**src/rtl/alu_muldiv_seq_pkg.sv**
```systemverilog
// Opcode constants, FSM encoding and opcode-class helpers shared by the sequential ALU.
package alu_muldiv_seq_pkg;

    localparam logic [3:0] ALU_AND   = 4'b0000;
    localparam logic [3:0] ALU_OR    = 4'b0001;
    localparam logic [3:0] ALU_ADD   = 4'b0010;
    localparam logic [3:0] ALU_SLTU  = 4'b0011;
    localparam logic [3:0] ALU_SUB   = 4'b0110;
    localparam logic [3:0] ALU_SLT   = 4'b0111;
    localparam logic [3:0] ALU_MULT  = 4'b1000;
    localparam logic [3:0] ALU_MULTU = 4'b1001;
    localparam logic [3:0] ALU_DIV   = 4'b1010;
    localparam logic [3:0] ALU_DIVU  = 4'b1011;
    localparam logic [3:0] ALU_MFHI  = 4'b1100;
    localparam logic [3:0] ALU_MFLO  = 4'b1101;

    typedef enum logic [1:0] {
        ST_IDLE = 2'd0,
        ST_RUN  = 2'd1,
        ST_FIX  = 2'd2
    } state_e;

    function automatic logic is_muldiv(input logic [3:0] op);
        return (op == ALU_MULT) || (op == ALU_MULTU) || (op == ALU_DIV) || (op == ALU_DIVU);
    endfunction

    function automatic logic is_signed_op(input logic [3:0] op);
        return (op == ALU_MULT) || (op == ALU_DIV);
    endfunction

    function automatic logic is_div_op(input logic [3:0] op);
        return (op == ALU_DIV) || (op == ALU_DIVU);
    endfunction

endpackage

```
**src/rtl/alu_muldiv_seq_muldiv.sv**
```systemverilog
// Iterative unsigned multiply (shift-add) / restoring divide datapath with step counter.
module muldiv_iter #(
    parameter int WIDTH = 32
) (
    input  logic             clk_i,
    input  logic             reset_i,
    input  logic             load_i,
    input  logic             step_i,
    input  logic             div_i,
    input  logic [WIDTH-1:0] a_mag_i,
    input  logic [WIDTH-1:0] b_mag_i,
    output logic [WIDTH-1:0] hi_n_o,
    output logic [WIDTH-1:0] lo_n_o,
    output logic             last_step_o
);

    localparam int CW = $clog2(WIDTH);

    logic [WIDTH-1:0] hi_q, hi_d, lo_q, lo_d, m_q;
    logic [CW-1:0]    cnt_q;
    logic             div_q;
    logic [WIDTH:0]   sum, shifted;
    logic [WIDTH-1:0] rem_sub;
    logic             ge;

    // hi/lo double as {product_hi, product_lo} for mul and {remainder, quotient} for div
    always_comb begin
        sum     = {1'b0, hi_q} + {1'b0, m_q};
        shifted = {hi_q, lo_q[WIDTH-1]};
        ge      = shifted >= {1'b0, m_q};
        rem_sub = shifted[WIDTH-1:0] - m_q;
        hi_d    = hi_q;
        lo_d    = lo_q;
        if (div_q) begin
            hi_d = ge ? rem_sub : shifted[WIDTH-1:0];
            lo_d = {lo_q[WIDTH-2:0], ge};
        end else if (lo_q[0]) begin
            hi_d = sum[WIDTH:1];
            lo_d = {sum[0], lo_q[WIDTH-1:1]};
        end else begin
            hi_d = {1'b0, hi_q[WIDTH-1:1]};
            lo_d = {hi_q[0], lo_q[WIDTH-1:1]};
        end
    end

    always_ff @(posedge clk_i) begin
        if (reset_i) begin
            hi_q  <= '0;
            lo_q  <= '0;
            m_q   <= '0;
            cnt_q <= '0;
            div_q <= 1'b0;
        end else if (load_i) begin
            hi_q  <= '0;
            lo_q  <= div_i ? a_mag_i : b_mag_i;
            m_q   <= div_i ? b_mag_i : a_mag_i;
            cnt_q <= '0;
            div_q <= div_i;
        end else if (step_i) begin
            hi_q  <= hi_d;
            lo_q  <= lo_d;
            cnt_q <= cnt_q + 1'b1;
        end
    end

    assign hi_n_o      = hi_q;
    assign lo_n_o      = lo_q;
    assign last_step_o = step_i && (cnt_q == CW'(WIDTH - 1));

endmodule

```
**src/rtl/alu_muldiv_seq.sv**
```systemverilog
// Sequential MIPS EX-stage ALU: single-cycle logic/arith ops plus iterative mul/div into HI/LO.
module alu_muldiv_seq
    import alu_muldiv_seq_pkg::*;
#(
    parameter int WIDTH = 32
) (
    input  logic             clk_i,
    input  logic             reset_i,
    input  logic             start_i,
    input  logic [3:0]       alucontrol_i,
    input  logic [WIDTH-1:0] a_i,
    input  logic [WIDTH-1:0] b_i,
    output logic [WIDTH-1:0] result_o,
    output logic             zero_o,
    output logic             busy_o,
    output logic             done_o,
    output logic [WIDTH-1:0] hi_o,
    output logic [WIDTH-1:0] lo_o
);

    state_e           state_q;
    logic [WIDTH-1:0] result_q, hi_q, lo_q, a_orig_q;
    logic             zero_q, busy_q, done_q;
    logic             div_q, neg_q, rneg_q, dz_q;

    logic             accept_md, sgn;
    logic [WIDTH-1:0] a_mag, b_mag, alu_res;
    logic [WIDTH-1:0] raw_hi, raw_lo, q_s, r_s, fix_hi, fix_lo;
    logic [2*WIDTH-1:0] prod, prod_s;
    logic             last_step;

    assign accept_md = (state_q == ST_IDLE) && start_i && is_muldiv(alucontrol_i);
    assign sgn       = is_signed_op(alucontrol_i);
    assign a_mag     = (sgn && a_i[WIDTH-1]) ? -a_i : a_i;
    assign b_mag     = (sgn && b_i[WIDTH-1]) ? -b_i : b_i;

    muldiv_iter #(.WIDTH(WIDTH)) u_iter (
        .clk_i       (clk_i),
        .reset_i     (reset_i),
        .load_i      (accept_md),
        .step_i      (state_q == ST_RUN),
        .div_i       (is_div_op(alucontrol_i)),
        .a_mag_i     (a_mag),
        .b_mag_i     (b_mag),
        .hi_n_o      (raw_hi),
        .lo_n_o      (raw_lo),
        .last_step_o (last_step)
    );

    always_comb begin
        alu_res = '0;
        case (alucontrol_i)
            ALU_AND:  alu_res = a_i & b_i;
            ALU_OR:   alu_res = a_i | b_i;
            ALU_ADD:  alu_res = a_i + b_i;
            ALU_SUB:  alu_res = a_i - b_i;
            ALU_SLT:  alu_res = {{(WIDTH-1){1'b0}}, $signed(a_i) < $signed(b_i)};
            ALU_SLTU: alu_res = {{(WIDTH-1){1'b0}}, a_i < b_i};
            ALU_MFHI: alu_res = hi_q;
            ALU_MFLO: alu_res = lo_q;
            default:  alu_res = '0;
        endcase
    end

    // Sign fix-up of the unsigned magnitude result; divide-by-zero returns the raw dividend
    always_comb begin
        prod   = {raw_hi, raw_lo};
        prod_s = neg_q ? -prod : prod;
        q_s    = neg_q ? -raw_lo : raw_lo;
        r_s    = rneg_q ? -raw_hi : raw_hi;
        fix_hi = prod_s[2*WIDTH-1:WIDTH];
        fix_lo = prod_s[WIDTH-1:0];
        if (div_q) begin
            fix_hi = dz_q ? a_orig_q : r_s;
            fix_lo = dz_q ? '1 : q_s;
        end
    end

    always_ff @(posedge clk_i) begin
        if (reset_i) begin
            state_q  <= ST_IDLE;
            result_q <= '0;
            zero_q   <= 1'b1;
            busy_q   <= 1'b0;
            done_q   <= 1'b0;
            hi_q     <= '0;
            lo_q     <= '0;
            a_orig_q <= '0;
            div_q    <= 1'b0;
            neg_q    <= 1'b0;
            rneg_q   <= 1'b0;
            dz_q     <= 1'b0;
        end else begin
            done_q <= 1'b0;
            case (state_q)
                ST_IDLE: begin
                    if (start_i && is_muldiv(alucontrol_i)) begin
                        state_q  <= ST_RUN;
                        busy_q   <= 1'b1;
                        a_orig_q <= a_i;
                        div_q    <= is_div_op(alucontrol_i);
                        neg_q    <= sgn && (a_i[WIDTH-1] ^ b_i[WIDTH-1]);
                        rneg_q   <= sgn && a_i[WIDTH-1];
                        dz_q     <= (b_i == '0);
                    end else if (start_i) begin
                        result_q <= alu_res;
                        zero_q   <= (alu_res == '0);
                        done_q   <= 1'b1;
                    end
                end
                ST_RUN: begin
                    if (last_step) state_q <= ST_FIX;
                end
                ST_FIX: begin
                    hi_q     <= fix_hi;
                    lo_q     <= fix_lo;
                    result_q <= fix_lo;
                    zero_q   <= (fix_lo == '0);
                    done_q   <= 1'b1;
                    busy_q   <= 1'b0;
                    state_q  <= ST_IDLE;
                end
                default: state_q <= ST_IDLE;
            endcase
        end
    end

    assign result_o = result_q;
    assign zero_o   = zero_q;
    assign busy_o   = busy_q;
    assign done_o   = done_q;
    assign hi_o     = hi_q;
    assign lo_o     = lo_q;

endmodule

```
**config.mk**
```make
export PLATFORM = ihp-sg13g2
export DESIGN_NAME = alu_muldiv_seq
export DESIGN_NICKNAME = d
export VERILOG_FILES = /design/src/rtl/alu_muldiv_seq_pkg.sv /design/src/rtl/alu_muldiv_seq_muldiv.sv /design/src/rtl/alu_muldiv_seq.sv
export SDC_FILE = /design/constraint.sdc
export NUM_CORES = 1
export LEC_CHECK = 0
export BUFFER_PORTS_ARGS = -buffer_cell sg13g2_buf_2
export CORE_MARGIN = 22
export CORE_UTILIZATION = 43
export DETAILED_ROUTE_END_ITERATION = 12
export GPL_TIMING_DRIVEN = 0
export PLACE_DENSITY_LB_ADDON = 0.3
export RECOVER_POWER = 50
export SLEW_MARGIN = 20
export SYNTH_ARGS = -nofsm -noshare
export SYNTH_HDL_FRONTEND = slang
export SYNTH_HIERARCHICAL = 1
export SYNTH_SLANG_ARGS = --single-unit
```
**constraint.sdc**
```tcl
create_clock -name clk_i -period 5 [get_ports clk_i]
set_input_delay 0.25 -clock clk_i [delete_from_list [all_inputs] [get_ports clk_i]]
set_output_delay 0.25 -clock clk_i [all_outputs]
set_load 0.02 [all_outputs]
```
**ihp-sg13g2_excerpts/config.mk**
```make
# Some lines of ihp-sg13g2/config.mk
# The design's config.mk overrides what is set with ?=.
export DONT_USE_CELLS += \
sg13g2_lgcp_1 \
sg13g2_sighold \
sg13g2_slgcp_1 \
sg13g2_dfrbp_2
export IO_PLACER_V ?= Metal2
export IO_PLACER_H ?= Metal3
export CORE_MARGIN ?= 17.5
export PLACE_DENSITY ?= 0.65
export MIN_ROUTING_LAYER    ?= Metal2
export MAX_ROUTING_LAYER    ?= Metal5
```
**ihp-sg13g2_excerpts/tech.lef**
```lef
# Some lines of ihp-sg13g2/lef/sg13g2_tech.lef
LAYER Metal1
  TYPE ROUTING ;
  DIRECTION HORIZONTAL ;
  PITCH 0.42 ;
  WIDTH 0.16 ;
END Metal1
LAYER Metal2
  TYPE ROUTING ;
  DIRECTION VERTICAL ;
  PITCH 0.48 ;
  WIDTH 0.20 ;
END Metal2
LAYER Metal3
  TYPE ROUTING ;
  DIRECTION HORIZONTAL ;
  PITCH 0.42 ;
  WIDTH 0.20 ;
END Metal3
LAYER Metal4
  TYPE ROUTING ;
  DIRECTION VERTICAL ;
  PITCH 0.48 ;
  WIDTH 0.20 ;
END Metal4
LAYER Metal5
  TYPE ROUTING ;
  DIRECTION HORIZONTAL ;
  PITCH 0.42 ;
  WIDTH 0.20 ;
END Metal5
# Some lines of ihp-sg13g2/lef/sg13g2_stdcell.lef
SITE CoreSite
  CLASS CORE ;
  SIZE 0.48 BY 3.78 ;
END CoreSite
```
**ihp-sg13g2_excerpts/setRC.tcl**
```tcl
# Some lines of ihp-sg13g2/setRC.tcl
# Resistance in kohm and capacitance in pF, per um of wire. Final timing uses extracted values instead.
set_layer_rc -layer Metal2 -resistance 2.53519E-03 -capacitance 1.69121E-04
set_layer_rc -layer Metal3 -resistance 1.54329E-03 -capacitance 1.82832E-04
set_layer_rc -layer Metal4 -resistance 6.31424E-04 -capacitance 1.66454E-04
set_layer_rc -layer Metal5 -resistance 6.84051E-04 -capacitance 8.57431E-05
set_wire_rc -signal -resistance 2.07259E-03 -capacitance 1.73072E-04
set_wire_rc -clock -resistance 2.48603E-03 -capacitance 1.44812E-04
```
**ihp-sg13g2_excerpts/cells.lib**
```liberty
/* Excerpt of the cell library that the flow read, with its values unchanged. It holds, for a
   selection of cell families, the type with the most instances after synthesis of run 1. Some cells
   of the worst setup path after synthesis of run 1 are included. Some of that path's arcs have
   their delay table, with only the index points near the path's slews and loads. Further tables are
   examples, with their first few index points only. Other cells, attributes and tables are omitted.
   */
/* ihp-sg13g2/lib/sg13g2_stdcell_typ_1p20V_25C.lib */
library (sg13g2_stdcell_typ_1p20V_25C) {
  delay_model : table_lookup;
  capacitive_load_unit (1,pf);
  leakage_power_unit : "1pW";
  time_unit : "1ns";
  voltage_unit : "1V";
  nom_temperature : 25;
  nom_voltage : 1.2;
  operating_conditions (sg13g2_stdcell_typ_1p20V_25C) {
    process : 1;
    temperature : 25;
    voltage : 1.2;
  }
  power_lut_template (POWER_7x7ds1) {
    variable_1 : input_transition_time;
    variable_2 : total_output_net_capacitance;
  }
  lu_table_template (TIMING_DELAY_7x7ds1) {
    variable_1 : input_net_transition;
    variable_2 : total_output_net_capacitance;
  }
  cell (sg13g2_a21oi_1) {
    area : 9.072;
    cell_leakage_power : 114.477;
    pin (Y) {
      direction : "output";
      function : "!((A1*A2)+B1)";
      max_capacitance : 0.3;
    }
    pin (A1) {
      direction : "input";
      capacitance : 0.00301392;
    }
    pin (A2) {
      direction : "input";
      capacitance : 0.00304949;
    }
    pin (B1) {
      direction : "input";
      capacitance : 0.00287829;
    }
  }
  cell (sg13g2_and4_1) {
    area : 14.5152;
    pin (X) {
      direction : "output";
      function : "(A*B*C*D)";
      max_capacitance : 0.3;
      timing () {
        related_pin : "D";
        timing_sense : positive_unate;
        timing_type : combinational;
        cell_rise (TIMING_DELAY_7x7ds1) {
          index_1 ("0.0186, 0.0966, 0.174, 0.3294");
          index_2 ("0.001, 0.0234");
          values ( \
            "0.139669, 0.222515", \
            "0.167619, 0.250848", \
            "0.188147, 0.272422", \
            "0.219707, 0.306693" \
          );
        }
      }
    }
    pin (A) {
      direction : "input";
      capacitance : 0.00236977;
    }
    pin (B) {
      direction : "input";
      capacitance : 0.00249579;
    }
    pin (C) {
      direction : "input";
      capacitance : 0.00249119;
    }
    pin (D) {
      direction : "input";
      capacitance : 0.00249915;
    }
  }
  cell (sg13g2_buf_1) {
    area : 7.2576;
    cell_leakage_power : 110.317;
    pin (X) {
      direction : "output";
      function : "A";
      max_capacitance : 0.3;
    }
    pin (A) {
      direction : "input";
      capacitance : 0.00226339;
    }
  }
  cell (sg13g2_buf_2) {
    area : 9.072;
    pin (X) {
      direction : "output";
      function : "A";
      max_capacitance : 0.6;
      timing () {
        related_pin : "A";
        timing_sense : positive_unate;
        timing_type : combinational;
        cell_rise (TIMING_DELAY_7x7ds1) {
          index_1 ("0.0186, 0.0966");
          index_2 ("0.001, 0.0468, 0.078");
          values ( \
            "0.0560683, 0.126202, 0.169967", \
            "0.0935084, 0.164723, 0.20844" \
          );
        }
      }
    }
    pin (A) {
      direction : "input";
      capacitance : 0.00261926;
    }
  }
  cell (sg13g2_nand2_1) {
    area : 7.2576;
    cell_leakage_power : 81.2456;
    pin (Y) {
      direction : "output";
      function : "!(A*B)";
      max_capacitance : 0.3;
      timing () {
        related_pin : "B";
        timing_sense : negative_unate;
        timing_type : combinational;
        cell_fall (TIMING_DELAY_7x7ds1) {
          index_1 ("0.0186, 0.0966");
          index_2 ("0.001, 0.0234");
          values ( \
            "0.0350609, 0.128175", \
            "0.0596944, 0.16506" \
          );
        }
      }
    }
    pin (A) {
      direction : "input";
      capacitance : 0.00288593;
    }
    pin (B) {
      direction : "input";
      capacitance : 0.00297812;
    }
  }
  cell (sg13g2_nor2_1) {
    area : 7.2576;
    cell_leakage_power : 82.9235;
    pin (Y) {
      direction : "output";
      function : "!(A+B)";
      max_capacitance : 0.3;
    }
    pin (A) {
      direction : "input";
      capacitance : 0.00304068;
    }
    pin (B) {
      direction : "input";
      capacitance : 0.00291906;
    }
  }
  cell (sg13g2_nor2b_2) {
    area : 12.7008;
    pin (Y) {
      direction : "output";
      function : "!(A+!B_N)";
      max_capacitance : 0.6;
      timing () {
        related_pin : "B_N";
        timing_sense : positive_unate;
        timing_type : combinational;
        cell_rise (TIMING_DELAY_7x7ds1) {
          index_1 ("0.0966, 0.174");
          index_2 ("0.001, 0.0468");
          values ( \
            "0.116584, 0.252127", \
            "0.14183, 0.278166" \
          );
        }
      }
    }
    pin (A) {
      direction : "input";
      capacitance : 0.00567165;
    }
    pin (B_N) {
      direction : "input";
      capacitance : 0.00268047;
    }
  }
  cell (sg13g2_o21ai_1) {
    area : 9.072;
    cell_leakage_power : 126.64;
    pin (Y) {
      direction : "output";
      function : "!((A1+A2)*B1)";
      max_capacitance : 0.3;
      internal_power () {
        related_pin : "B1";
        rise_power (POWER_7x7ds1) {
          index_1 ("0.0186, 0.0966");
          index_2 ("0.001, 0.0234, 0.039");
          values ( \
            "0.00172614, 0.00224959, 0.00224182", \
            "0.00156982, 0.00200902, 0.00204874" \
          );
        }
      }
    }
    pin (A1) {
      direction : "input";
      capacitance : 0.00337155;
    }
    pin (A2) {
      direction : "input";
      capacitance : 0.0033406;
    }
    pin (B1) {
      direction : "input";
      capacitance : 0.00320963;
    }
  }
  cell (sg13g2_or4_1) {
    area : 14.5152;
    pin (X) {
      direction : "output";
      function : "(A+B+C+D)";
      max_capacitance : 0.3;
      timing () {
        related_pin : "D";
        timing_sense : positive_unate;
        timing_type : combinational;
        cell_fall (TIMING_DELAY_7x7ds1) {
          index_1 ("0.0186, 0.0966");
          index_2 ("0.001, 0.0234");
          values ( \
            "0.140717, 0.227439", \
            "0.166576, 0.253652" \
          );
        }
      }
    }
    pin (A) {
      direction : "input";
      capacitance : 0.00258785;
    }
    pin (B) {
      direction : "input";
      capacitance : 0.00249715;
    }
    pin (C) {
      direction : "input";
      capacitance : 0.00246439;
    }
    pin (D) {
      direction : "input";
      capacitance : 0.00238229;
    }
  }
}
```
Word level (Yosys, flattened, before mapping) --
Cells that the tools add are included.
Word-level totals: flip-flop bits (word level) 239, input bits 71, output and inout port bits 99, logic and storage cells 108
Cells by class: add/subtract/negate cells 10, order comparisons 3, equal/unequal tests 18, multiplexer cells 33, bitwise gates (word level) 3, reductions and logical operators 24
Operators with widths (number):
- two-way mux 32 bit | 19
- one-hot mux 32 bit (8 select lines) | 1
- negator 32 bit | 4
- logical NOT 32 bit | 3
- less-than comparator 32 bit | 2
- two-way mux 64 bit | 1
- negator 64 bit | 1
- one-hot mux 32 bit (2 select lines) | 1
- subtractor 32 bit | 2
- adder 32 x 32 -> 33 bit | 1
- greater-or-equal comparator 33 x 32 -> 1 bit | 1
- adder 32 bit | 1
- bitwise AND 32 bit | 1
- bitwise OR 32 bit | 1
- equality test 4 bit, second input constant | 6
- equality test 4 x 2 -> 1 bit, second input constant | 2
- equality test 4 x 3 -> 1 bit, second input constant | 2
- logical AND 1 bit | 7
- inequality test 2 bit, second input constant | 3
- one-hot mux 1 bit (2 select lines) | 3
- AND reduction 2 bit | 3
- adder 5 x 1 -> 5 bit, second input constant | 1
- equality test 5 bit, second input constant | 1
- logical OR 1 bit | 5
- other kinds (13) | 19

Depth between registers and ports, before layout --
Gate-level depths: netlist of run 1.
depth after elaboration 7, mapped depth 22, depth with buffers taken out 18

Cells and area by module --
Netlist of run 1, hierarchy kept.
Modules (own cells, without submodules):
- alu_muldiv_seq | times used 1, cells each 2341, area an instance 27833.1 sq um, seq. area each 6711.5 sq um
- muldiv_iter | times used 1, cells each 1468, area an instance 18023.5 sq um, seq. area each 4996.9 sq um

Worst setup path after synthesis of run 1 --
Ideal clock, no wire load.
kind in2reg, from input port a_i[0], to register u_iter.lo_q[31], in the netlist u_iter/lo_n_o[31], setup time 0.122 ns, arrival 2.518 ns, required time 4.878 ns, path slack 2.360 ns, cell stages on the path 22, buffers on the path 4, path through buf_4 nor4_2 and4_1 buf_2 and4_1 buf_2 nand4_1 nor4_2 nand2b_2 or4_1 buf_2 nor4_2 nand2_2 nor4_2 nor2b_2 nand2_1 o21ai_1 and2_1 nand2_1 nand3_1 o21ai_1 nor2_1
On the way: longest elaborated chain between the ends 4
Ends and longest elaborated chain:
- start: declaration | RTL line alu_muldiv_seq.sv:11 | input logic [WIDTH-1:0] a_i,
- negator 32 bit | RTL line alu_muldiv_seq.sv:34 | assign a_mag = (sgn && a_i[WIDTH-1]) ? -a_i : a_i;
- two-way mux 32 bit | RTL line alu_muldiv_seq.sv:34
- net a_mag[31] | RTL line alu_muldiv_seq.sv:27 | logic [WIDTH-1:0] a_mag, b_mag, alu_res;
- two-way mux 32 bit | RTL line alu_muldiv_seq_muldiv.sv:55 | lo_q <= div_i ? a_mag_i : b_mag_i;
- two-way mux 32 bit | RTL line alu_muldiv_seq_muldiv.sv:53 | end else if (load_i) begin
- end signal: assignment | RTL line alu_muldiv_seq_muldiv.sv:55
- end signal: assignment | RTL line alu_muldiv_seq_muldiv.sv:61 | lo_q <= lo_d;
- end: declaration | RTL line alu_muldiv_seq_muldiv.sv:19 | logic [WIDTH-1:0] hi_q, hi_d, lo_q, lo_d, m_q;
The timed path passes the listed nets, and every way through them passes these cells. A chain may end at the register's enable or synchronous reset.

Final worst setup path of run 1 --
from input port b_i[0], to register zero_q, in the netlist zero_o
On the way: longest elaborated chain between the ends 6, elaborated cells between the ends (all ways) 11, classes of those cells 2 x add/sub; 2 x order compare; 4 x mux; 2 x bitwise; 1 x reduce/logical
Ends and longest elaborated chain:
- start: declaration | RTL line alu_muldiv_seq.sv:12 | input logic [WIDTH-1:0] b_i,
- subtractor 32 bit (tied with other cells) | RTL line alu_muldiv_seq.sv:56 | ALU_SUB: alu_res = a_i - b_i;
- one-hot mux 32 bit (8 select lines) * | RTL line alu_muldiv_seq.sv:52 | case (alucontrol_i)
- logical NOT 32 bit * | RTL line alu_muldiv_seq.sv:107 | zero_q <= (alu_res == '0);
- two-way mux 1 bit * | RTL line alu_muldiv_seq.sv:105 | end else if (start_i) begin
- two-way mux 1 bit * | RTL line alu_muldiv_seq.sv:97 | if (start_i && is_muldiv(alucontrol_i)) begin
- one-hot mux 1 bit (2 select lines) * | RTL line alu_muldiv_seq.sv:95 | case (state_q)
- end signal: assignment | RTL line alu_muldiv_seq.sv:107
- end signal: assignment | RTL line alu_muldiv_seq.sv:118 | zero_q <= (fix_lo == '0);
- end: declaration | RTL line alu_muldiv_seq.sv:23 | logic zero_q, busy_q, done_q;
Every way passes the cells marked *; elsewhere a longest branch is shown, timed or not. The select of a mux whose other input is x is not followed.

The excerpt's cells in the synthesized netlist of run 1 --
Instances and area:
- nand2_1 | number 461, area of all instances 3345.8 sq um
- o21ai_1 | number 411, area of all instances 3728.6 sq um
- nor2_1 | number 403, area of all instances 2924.8 sq um
- buf_1 | number 373, area of all instances 2707.1 sq um
- a21oi_1 | number 330, area of all instances 2993.8 sq um
- buf_2 | number 43, area of all instances 390.1 sq um
- and4_1 | number 15, area of all instances 217.7 sq um
- or4_1 | number 13, area of all instances 188.7 sq um
- nor2b_2 | number 2, area of all instances 25.4 sq um
- types not in the excerpt (30) | number 1758, area of all instances 29334.7 sq um
- total | number 3809, area of all instances 45856.6 sq um

Slew, load and delay along the worst setup path after synthesis of run 1 --
Ideal clock, no wire load.
Start of the path: kind in2reg, arrival at the input port 0.2500 ns
Arc by arc:
- buf_4 | pins A->X, edges fall->fall, input slew 0.0000 ns, load 0.0343 pF, cell delay 0.0765 ns, output arrival 0.3265 ns
- nor4_2 | pins A->Y, edges fall->rise, input slew 0.0401 ns, load 0.0081 pF, cell delay 0.1611 ns, output arrival 0.4876 ns
- and4_1 | pins D->X, edges rise->rise, input slew 0.1308 ns, load 0.0027 pF, cell delay 0.1829 ns, output arrival 0.6705 ns
- buf_2 | pins A->X, edges rise->rise, input slew 0.0382 ns, load 0.0086 pF, cell delay 0.0772 ns, output arrival 0.7477 ns
- and4_1 | pins D->X, edges rise->rise, input slew 0.0306 ns, load 0.0027 pF, cell delay 0.1501 ns, output arrival 0.8978 ns
- buf_2 | pins A->X, edges rise->rise, input slew 0.0380 ns, load 0.0092 pF, cell delay 0.0780 ns, output arrival 0.9759 ns
- nand4_1 | pins C->Y, edges rise->fall, input slew 0.0317 ns, load 0.0104 pF, cell delay 0.1586 ns, output arrival 1.1345 ns
- nor4_2 | pins D->Y, edges fall->rise, input slew 0.1558 ns, load 0.0087 pF, cell delay 0.1483 ns, output arrival 1.2828 ns
- nand2b_2 | pins B->Y, edges rise->fall, input slew 0.1490 ns, load 0.0074 pF, cell delay 0.0756 ns, output arrival 1.3585 ns
- or4_1 | pins D->X, edges fall->fall, input slew 0.0563 ns, load 0.0026 pF, cell delay 0.1593 ns, output arrival 1.5178 ns
- buf_2 | pins A->X, edges fall->fall, input slew 0.0411 ns, load 0.0142 pF, cell delay 0.0893 ns, output arrival 1.6071 ns
- nor4_2 | pins D->Y, edges fall->rise, input slew 0.0355 ns, load 0.0115 pF, cell delay 0.1314 ns, output arrival 1.7386 ns
- nand2_2 | pins B->Y, edges rise->fall, input slew 0.1642 ns, load 0.0085 pF, cell delay 0.0901 ns, output arrival 1.8287 ns
- nor4_2 | pins D->Y, edges fall->rise, input slew 0.0536 ns, load 0.0057 pF, cell delay 0.1018 ns, output arrival 1.9305 ns
- nor2b_2 | pins B_N->Y, edges rise->rise, input slew 0.1180 ns, load 0.0092 pF, cell delay 0.1478 ns, output arrival 2.0783 ns
- nand2_1 | pins B->Y, edges rise->fall, input slew 0.0731 ns, load 0.0032 pF, cell delay 0.0620 ns, output arrival 2.1404 ns
- o21ai_1 | pins A2->Y, edges fall->rise, input slew 0.0432 ns, load 0.0026 pF, cell delay 0.0791 ns, output arrival 2.2195 ns
- and2_1 | pins B->X, edges rise->rise, input slew 0.0691 ns, load 0.0062 pF, cell delay 0.1071 ns, output arrival 2.3266 ns
- nand2_1 | pins B->Y, edges rise->fall, input slew 0.0417 ns, load 0.0029 pF, cell delay 0.0506 ns, output arrival 2.3772 ns
- nand3_1 | pins B->Y, edges fall->rise, input slew 0.0490 ns, load 0.0033 pF, cell delay 0.0474 ns, output arrival 2.4246 ns
- o21ai_1 | pins B1->Y, edges rise->fall, input slew 0.0431 ns, load 0.0028 pF, cell delay 0.0454 ns, output arrival 2.4700 ns
- nor2_1 | pins B->Y, edges fall->rise, input slew 0.0517 ns, load 0.0014 pF, cell delay 0.0477 ns, output arrival 2.5176 ns
End of the path: arrival 2.5176 ns, required time 4.8778 ns, path slack 2.3602 ns

==> impl_metrics.py, run 1 <==
metrics = {
    "sta": {
        "drv_fanout": 0,
        "period_share": 0.818,
        "setup_viol": 0,
        "drv_slew": 0,
        "timing.max_slew.rel_slack": 0.634,
        "tightest_slew_ns": 0.917,
        "grt_setup_unrepaired": "false",
        "period_minus_slack_ns": 4.09,
        "fmax_mhz": 245,
        "tns_ns": 0,
        "hold_violations": 0,
        "fin_skew_ns": 0.0113,
    },
    "clocking": {
        "cts_resized": 0,
        "clkLatencyLatePin_ns": 0.28,
        "ctsHtreeMaxLevel": 3,
        "root_buffer": "buf_16",
        "clk_pin_slew_ns": 0.03,
        "post-cts-setup-buffer-count": 0,
        "clock_path_buffers": 3,
        "cts_tree": "done",
        "cts.sinks": 239,
        "hold_buffers": 0,
        "cts_buffers": 39,
    },
    "route": {
        "avgViaCountPerCell": 6.88,
        "wl_per_cell_um": 35.9,
        "num_vias": 30600,
        "drt-pass1-iter-count": 5,
        "ant_nets": 0,
        "totalWireLength_mm": 160,
        "wl_metal3_mm": 69.5,
        "wl_metal2_mm": 66.1,
        "routed-wl-metal4_mm": 23.0,
        "drt_iter0_markers": 3055,
        "route.detailed.drc": 0,
    },
    "final_layout": {
        "antennaDiodeCount": 0,
        "final_common_cell": "buf_1",
        "mostFrequentLayoutCells": "726 x buf_1, 461 x nand2_1, 411 x o21ai_1, 404 x nor2_1, 330 x a21oi_1",
        "drive_above_1_share": 0.0362,
        "area_growth_pct": 13.6,
        "nets": 4521,
        "layout.cells.non_filler": 4451,
    },
    "setup_path": {
        "crit_type": "in -> reg",
        "worst_setup_path_end_kind": "flip-flop",
        "path_max_fanout": 8,
        "r2r_slack_ns": 1.79,
        "crit_chain": "buf_2 -> buf_8 -> buf_1 -> nor2b_1 -> a221oi_1 -> buf_4 -> o21ai_1 -> buf_4 -> and2_2 -> buf_8 -> a221oi_1 -> dlygate4sd3_1 -> buf_1 -> nor4_2 -> nor4_2 -> o21ai_1 -> o21ai_1 -> nand4_1 -> or4_1 -> nor4_2 -> nand4_1 -> a22oi_1",
        "slowest_delay_ns": 0.51,
        "cp.required_ns": 5.14,
        "worstPathArrival_ns": 4.23,
        "cp_slowest_cell": "dlygate4sd3_1",
        "start_kind": "input pin",
    },
    "power": {
        "switching_share": 0.250,
        "p_leak_uw": 3.55,
        "clockPowerShare": 0.328,
        "power.internal_uw": 4240,
        "power.density_mw_per_mm2": 109,
        "p_switching_uw": 1410,
        "sequentialPowerShare": 0.476,
        "pwr-share-comb": 0.195,
        "irDropWorstVdd_mv": 4.32,
    },
    "die": {
        "rows": 86,
        "chipWidth_um": 371,
        "taps": 0,
        "die_h_um": 371,
        "coreArea_mm2": 0.106,
        "dieArea_mm2": 0.137,
        "initial_utilization": 0.432,
        "ios": 170,
    },
    "outcome": {
        "outcome": "finished, final reports clean",
    },
    "global_route": {
        "grt_max_degree": 9,
        "grt_usage": 0.147,
        "antenna_found_initial": 0,
        "grt_overflow": 0,
        "grt_pass1_vias": 28200,
        "grt_pass1_wl_mm": 224,
    },
    "job": {
        "maxCapViolCount": 0,
    },
    "placement": {
        "place_congestion": 0.583,
        "port-buffer-count": 112,
        "place_hpwl_mm": 136,
        "place_inst": 4409,
    },
    "logic_synthesis": {
        "yosys_warnings": 4,
        "postSynthCellCount": 3809,
        "yosysUniqueCellTypes": 39,
        "ys_ff_latch": 239,
        "yosysTopAreaCell": "dfrbpq_1",
        "synthTopCellsByArea": "dfrbpq_1 26%, o21ai_1 8.1%, nand2_1 7.3%, xnor2_1 7.2%, a21oi_1 6.5%",
        "syn_avg_cell_area_um2": 12.0,
        "synth_top_area_frac": 0.255,
        "synth_top_flop_cell": "dfrbpq_1",
        "netlist_area_mm2": 0.0459,
        "synth.yosys.seq_area_share": 0.255,
    },
    "worst_hold_path": {
        "hp-class": "in -> reg",
    },
}
==> per-stage QoR <==
step           hold slack (ns)  worst slack, ns   util  total power (uW)  instance area [um2]
6_report                 0.168            0.910  0.491              5660                52100
5_1_grt                  0.125            0.874  0.491              5800                52100
4_1_cts                  0.117             1.29  0.493              5610                52300
3_5_place_dp             0.290            0.966  0.475              3780                50400
3_3_place_gp             0.287             1.26  0.458              3720                48600
2_1_floorplan            0.276             2.36      -              3430                47600
==> final cells by class <==
type,instances,area (um2)
clock buffer,41,1860
clock inverter,1,5.44
fill,6664,54000
tie,239,1730
multi-input combinational,2986,29800
buffer,446,3610
sequential,239,11700
timing repair buffer,363,2660
inverter,136,744
==> state kept, by name (all words and copies together), names as in the netlist, 2 cells and up <==
name           count
a_orig_q          32
hi_o              32
lo_o              32
result_o          32
state_q            2
u_iter/cnt_q       5
u_iter/hi_n_o     32
u_iter/lo_n_o     32
u_iter/m_q        32
==> synth_stat cells (all sizes together) (85+ instances only) <==
cell    count
a221oi     99
nand2b    139
mux2       94
xnor2     227
buf       446
inv       136
nand2     464
nand3     114
nor3      129
xor2       85
nor2      405
a21oi     334
o21ai     411
dfrbpq    239
==> power by group through the flow <==
stage	clock network, uW	logic [uW]	registers [uW]
after detailed placement	0	1060	2720
after CTS	1840	1070	2700
after floorplan	0	728	2710
final	1860	1110	2700
after global routing	1920	1180	2700
after global placement	0	1000	2720
==> kinds of logic after synthesis <==
logic type	Yosys count	share of synthesized area
xor gates and xnor gates	312	0.0988
buffers and inverters	582	0.0952
other	2	0.000317
muxes	94	0.0372
DFF	239	0.255
AOI/OAI and AO/OA	952	0.207
and+or+nand+nor	1628	0.307
==> layer usage <==
metal,vias to the layer above,part of all wire,GRT usage
Metal4,134,0.14,0.0309
Metal3,2221,0.43,0.230
Metal1,14100,-,-
Metal5,-,0.0072,0.00116
Metal2,14200,0.41,0.340
==> critical path, delay by kind of cell <==
kind | cells | cell delay (ns)
and+or+nand+nor | 8 | 1.63
buffers and inverters | 8 | 1.38
AOI/OAI and AO/OA | 6 | 0.95
==> final timing paths <==
path | start | to | depth (start not counted)
hold reg to reg | a_orig_q[27]$_SDFFE_PP0P_ | a_orig_q[27]$_SDFFE_PP0P_ | 2
hold / removal | a_i[2] | a_orig_q[2]$_SDFFE_PP0P_ | 3
setup reg to reg | u_iter/lo_n_o[0]$_SDFFE_PP0P_ | hi_o[2]$_SDFFE_PP0P_ | 20
setup / recovery | b_i[0] | zero_o$_SDFFE_PP1P_ | 22
No activity file was read; power rests on OpenSTA's default activity.
==> run 2: changes to the inputs <==
- clock period: 5 -> 3.9 ns (I/O delays scaled with it)
==> run 2 against run 1 <==
Compared with the run above:
- first-iteration DRC count decreased by 2.1%
- non-clock buffer count unchanged
- final area about the same
- sequential share of layout area about the same
- core utilization about the same
- register-to-register slack got worse by 1.1 ns
- critical path depth decreased by 1
- combinational power increased by 28%
- die area unchanged
- clock skew increased by 0.00076 ns
- worst hold slack got worse by 0.058 ns
- final cell count unchanged
- critical endpoint unchanged
- highest routed layer unchanged
==> impl_metrics.py, run 2 (synthesized netlist as in run 1, its figures left out) <==
metrics = {
    "setup_path": {
        "worstPathArrival_ns": 3.82,
        "r2r_start": "u_iter/lo_n_o[0]$_SDFFE_PP0P_",
        "reg2regPathDepth": 20,
        "path_max_fanout": 8,
        "worst_setup_path_end_kind": "flip-flop",
        "r2r_slack_ns": 0.68,
        "cp_slowest_cell": "a221oi_1",
        "cp.required_ns": 4.04,
        "slowest_delay_ns": 0.28,
        "crit_type": "in -> reg",
        "crit_chain": "buf_2 -> buf_8 -> buf_1 -> and2_1 -> buf_1 -> a21o_1 -> a221oi_1 -> buf_2 -> buf_1 -> or3_1 -> buf_2 -> nand2_1 -> a221oi_1 -> mux2_1 -> nor3_1 -> nand4_1 -> nor4_2 -> nand4_1 -> nor4_2 -> nand4_1 -> a22oi_1",
        "start_kind": "input pin",
        "r2r-end": "hi_o[2]$_SDFFE_PP0P_",
    },
    "final_layout": {
        "antennaDiodeCount": 0,
        "area_growth_pct": 13.6,
        "multi_input_area_mm2": 0.0298,
        "nets": 4521,
        "fillers": 6662,
        "drive_above_1_share": 0.0366,
        "mostFrequentLayoutCells": "726 x buf_1, 461 x nand2_1, 411 x o21ai_1, 404 x nor2_1, 330 x a21oi_1",
        "final_common_cell": "buf_1",
        "fin_util": 0.491,
        "final_area_mm2": 0.0521,
        "seq_area_mm2": 0.0117,
    },
    "power": {
        "power_uw": 7260,
        "p_leak_uw": 3.54,
        "power.density_mw_per_mm2": 139,
        "irDropWorstVdd_mv": 5.52,
    },
    "global_route": {
        "grt_usage": 0.147,
        "grt_max_degree": 9,
        "grt_use_metal3": 0.230,
        "grt_overflow": 0,
        "grt_pass1_vias": 28200,
        "use_metal2": 0.340,
        "grt_pass1_wl_mm": 224,
        "busiest_layer": "Metal2",
        "antenna_found_initial": 0,
        "grt_use_metal4": 0.0309,
    },
    "clocking": {
        "clock_path_buffers": 3,
        "clkLatencyLatePin_ns": 0.28,
        "cts_buffers": 39,
        "ctsHtreeMaxLevel": 3,
        "cts_tree": "done",
        "cts.sinks": 239,
        "root_buffer": "buf_16",
        "clk_pin_slew_ns": 0.03,
    },
    "sta": {
        "timing.max_slew.rel_slack": 0.617,
        "drv_slew": 0,
        "period_share": 0.942,
        "whs_ns": 0.110,
        "period_minus_slack_ns": 3.67,
        "hold_violations": 0,
        "fin_skew_ns": 0.0120,
        "grt_setup_unrepaired": "false",
        "setup_viol": 0,
        "setup_slack_ns": 0.227,
        "fmax_mhz": 272,
        "drv_fanout": 0,
        "tightest_slew_ns": 0.961,
    },
    "outcome": {
        "outcome": "finished, final reports clean",
    },
    "worst_hold_path": {
        "holdPathEnd": "a_orig_q[2]$_SDFFE_PP0P_",
        "min_from": "a_i[2]",
        "whs_path_depth": 3,
        "hp-class": "in -> reg",
    },
    "job": {
        "maxCapViolCount": 0,
    },
    "route": {
        "route.detailed.drc": 0,
        "totalWireLength_mm": 160,
        "wl_metal3_mm": 69.3,
        "num_vias": 30700,
        "drt-pass1-iter-count": 5,
        "wl_per_cell_um": 35.9,
        "ant_nets": 0,
        "avgViaCountPerCell": 6.89,
        "routed-wl-metal4_mm": 23.4,
        "wl_metal2_mm": 65.8,
        "drt_iter0_markers": 2991,
    },
    "die": {
        "dieArea_mm2": 0.137,
        "coreArea_mm2": 0.106,
        "initial_utilization": 0.432,
        "taps": 0,
        "chipWidth_um": 371,
        "rows": 86,
        "ios": 170,
        "die_h_um": 371,
    },
    "placement": {
        "preCtsSetupSlack_ns": -0.0786,
        "port-buffer-count": 112,
        "place_area_mm2": 0.0504,
        "place_congestion": 0.583,
        "place_hpwl_mm": 136,
    },
}
## run 2: changes by cell type in the layout (fill, tap and decap cells not counted)
cell           previous run  this run
nor4_2                   11        12
dlygate4sd3_1             1         0
nor4_1                   31        30
buf_8                     9        10
## run 2: where the power goes
group	internal, uW	switching, uW	total [uW]
Combinational	499	917	1420
Sequential	3410	46.5	3460
Clock	1530	852	2390
Total	5440	1810	7260
## run 2: final cells by class
class / count / share of cell area
plain buffers: 446 / 0.0694
clock buffers: 41 / 0.0357
clock inverters: 1 / 0.000104
inverters: 136 / 0.0143
multi-input cells: 2986 / 0.571
flip-flops and latches: 239 / 0.225
tie cells: 239 / 0.0333
repair buffers: 363 / 0.0510
## run 2: per-stage QoR
step / instances / TNS, ns
CTS: 4451 / 0
detailed placement: 4409 / -0.0786
global placement: 4158 / 0
finish: 4451 / 0
floorplan: 4046 / 0
global route: 4451 / 0
## run 2: how the worst max path moves through the flow
stage / startpoint / slack [ns] / to
2_1_floorplan: a_i[0] / 1.32 / u_iter/lo_n_o[31]$_SDFFE_PP0P_
3_3_place_gp: a_i[0] / 0.21 / zero_o$_SDFFE_PP1P_
3_5_place_dp: b_i[0] / -0.08 / zero_o$_SDFFE_PP1P_
4_1_cts: b_i[0] / 0.24 / zero_o$_SDFFE_PP1P_
5_1_grt: b_i[0] / 0.13 / zero_o$_SDFFE_PP1P_
6_report: b_i[0] / 0.23 / zero_o$_SDFFE_PP1P_
## run 2: worst max-delay path: cells and delay by family
kind / cells / cell delay, ns
AOI/OAI and AO/OA: 4 / 0.74
and+or+nand+nor: 9 / 1.72
muxes: 1 / 0.22
buffers and inverters: 7 / 0.92
## run 2: repair_timing
action / 4_1_cts / 5_1_grt
endpoints found under the hold margin: 0 / 0
hold buffers: 0 / 0
setup endpoints to repair: 0 / 1
setup buffers: 0 / 0
resized for setup: 0 / 1
## run 2: routing by layer
| layer | up-vias | share of wire |
|---|---|---|
| Metal1 | 14100 | - |
| Metal2 | 14200 | 0.41 |
| Metal3 | 2186 | 0.43 |
| Metal4 | 132 | 0.15 |
| Metal5 | - | 0.0077 |
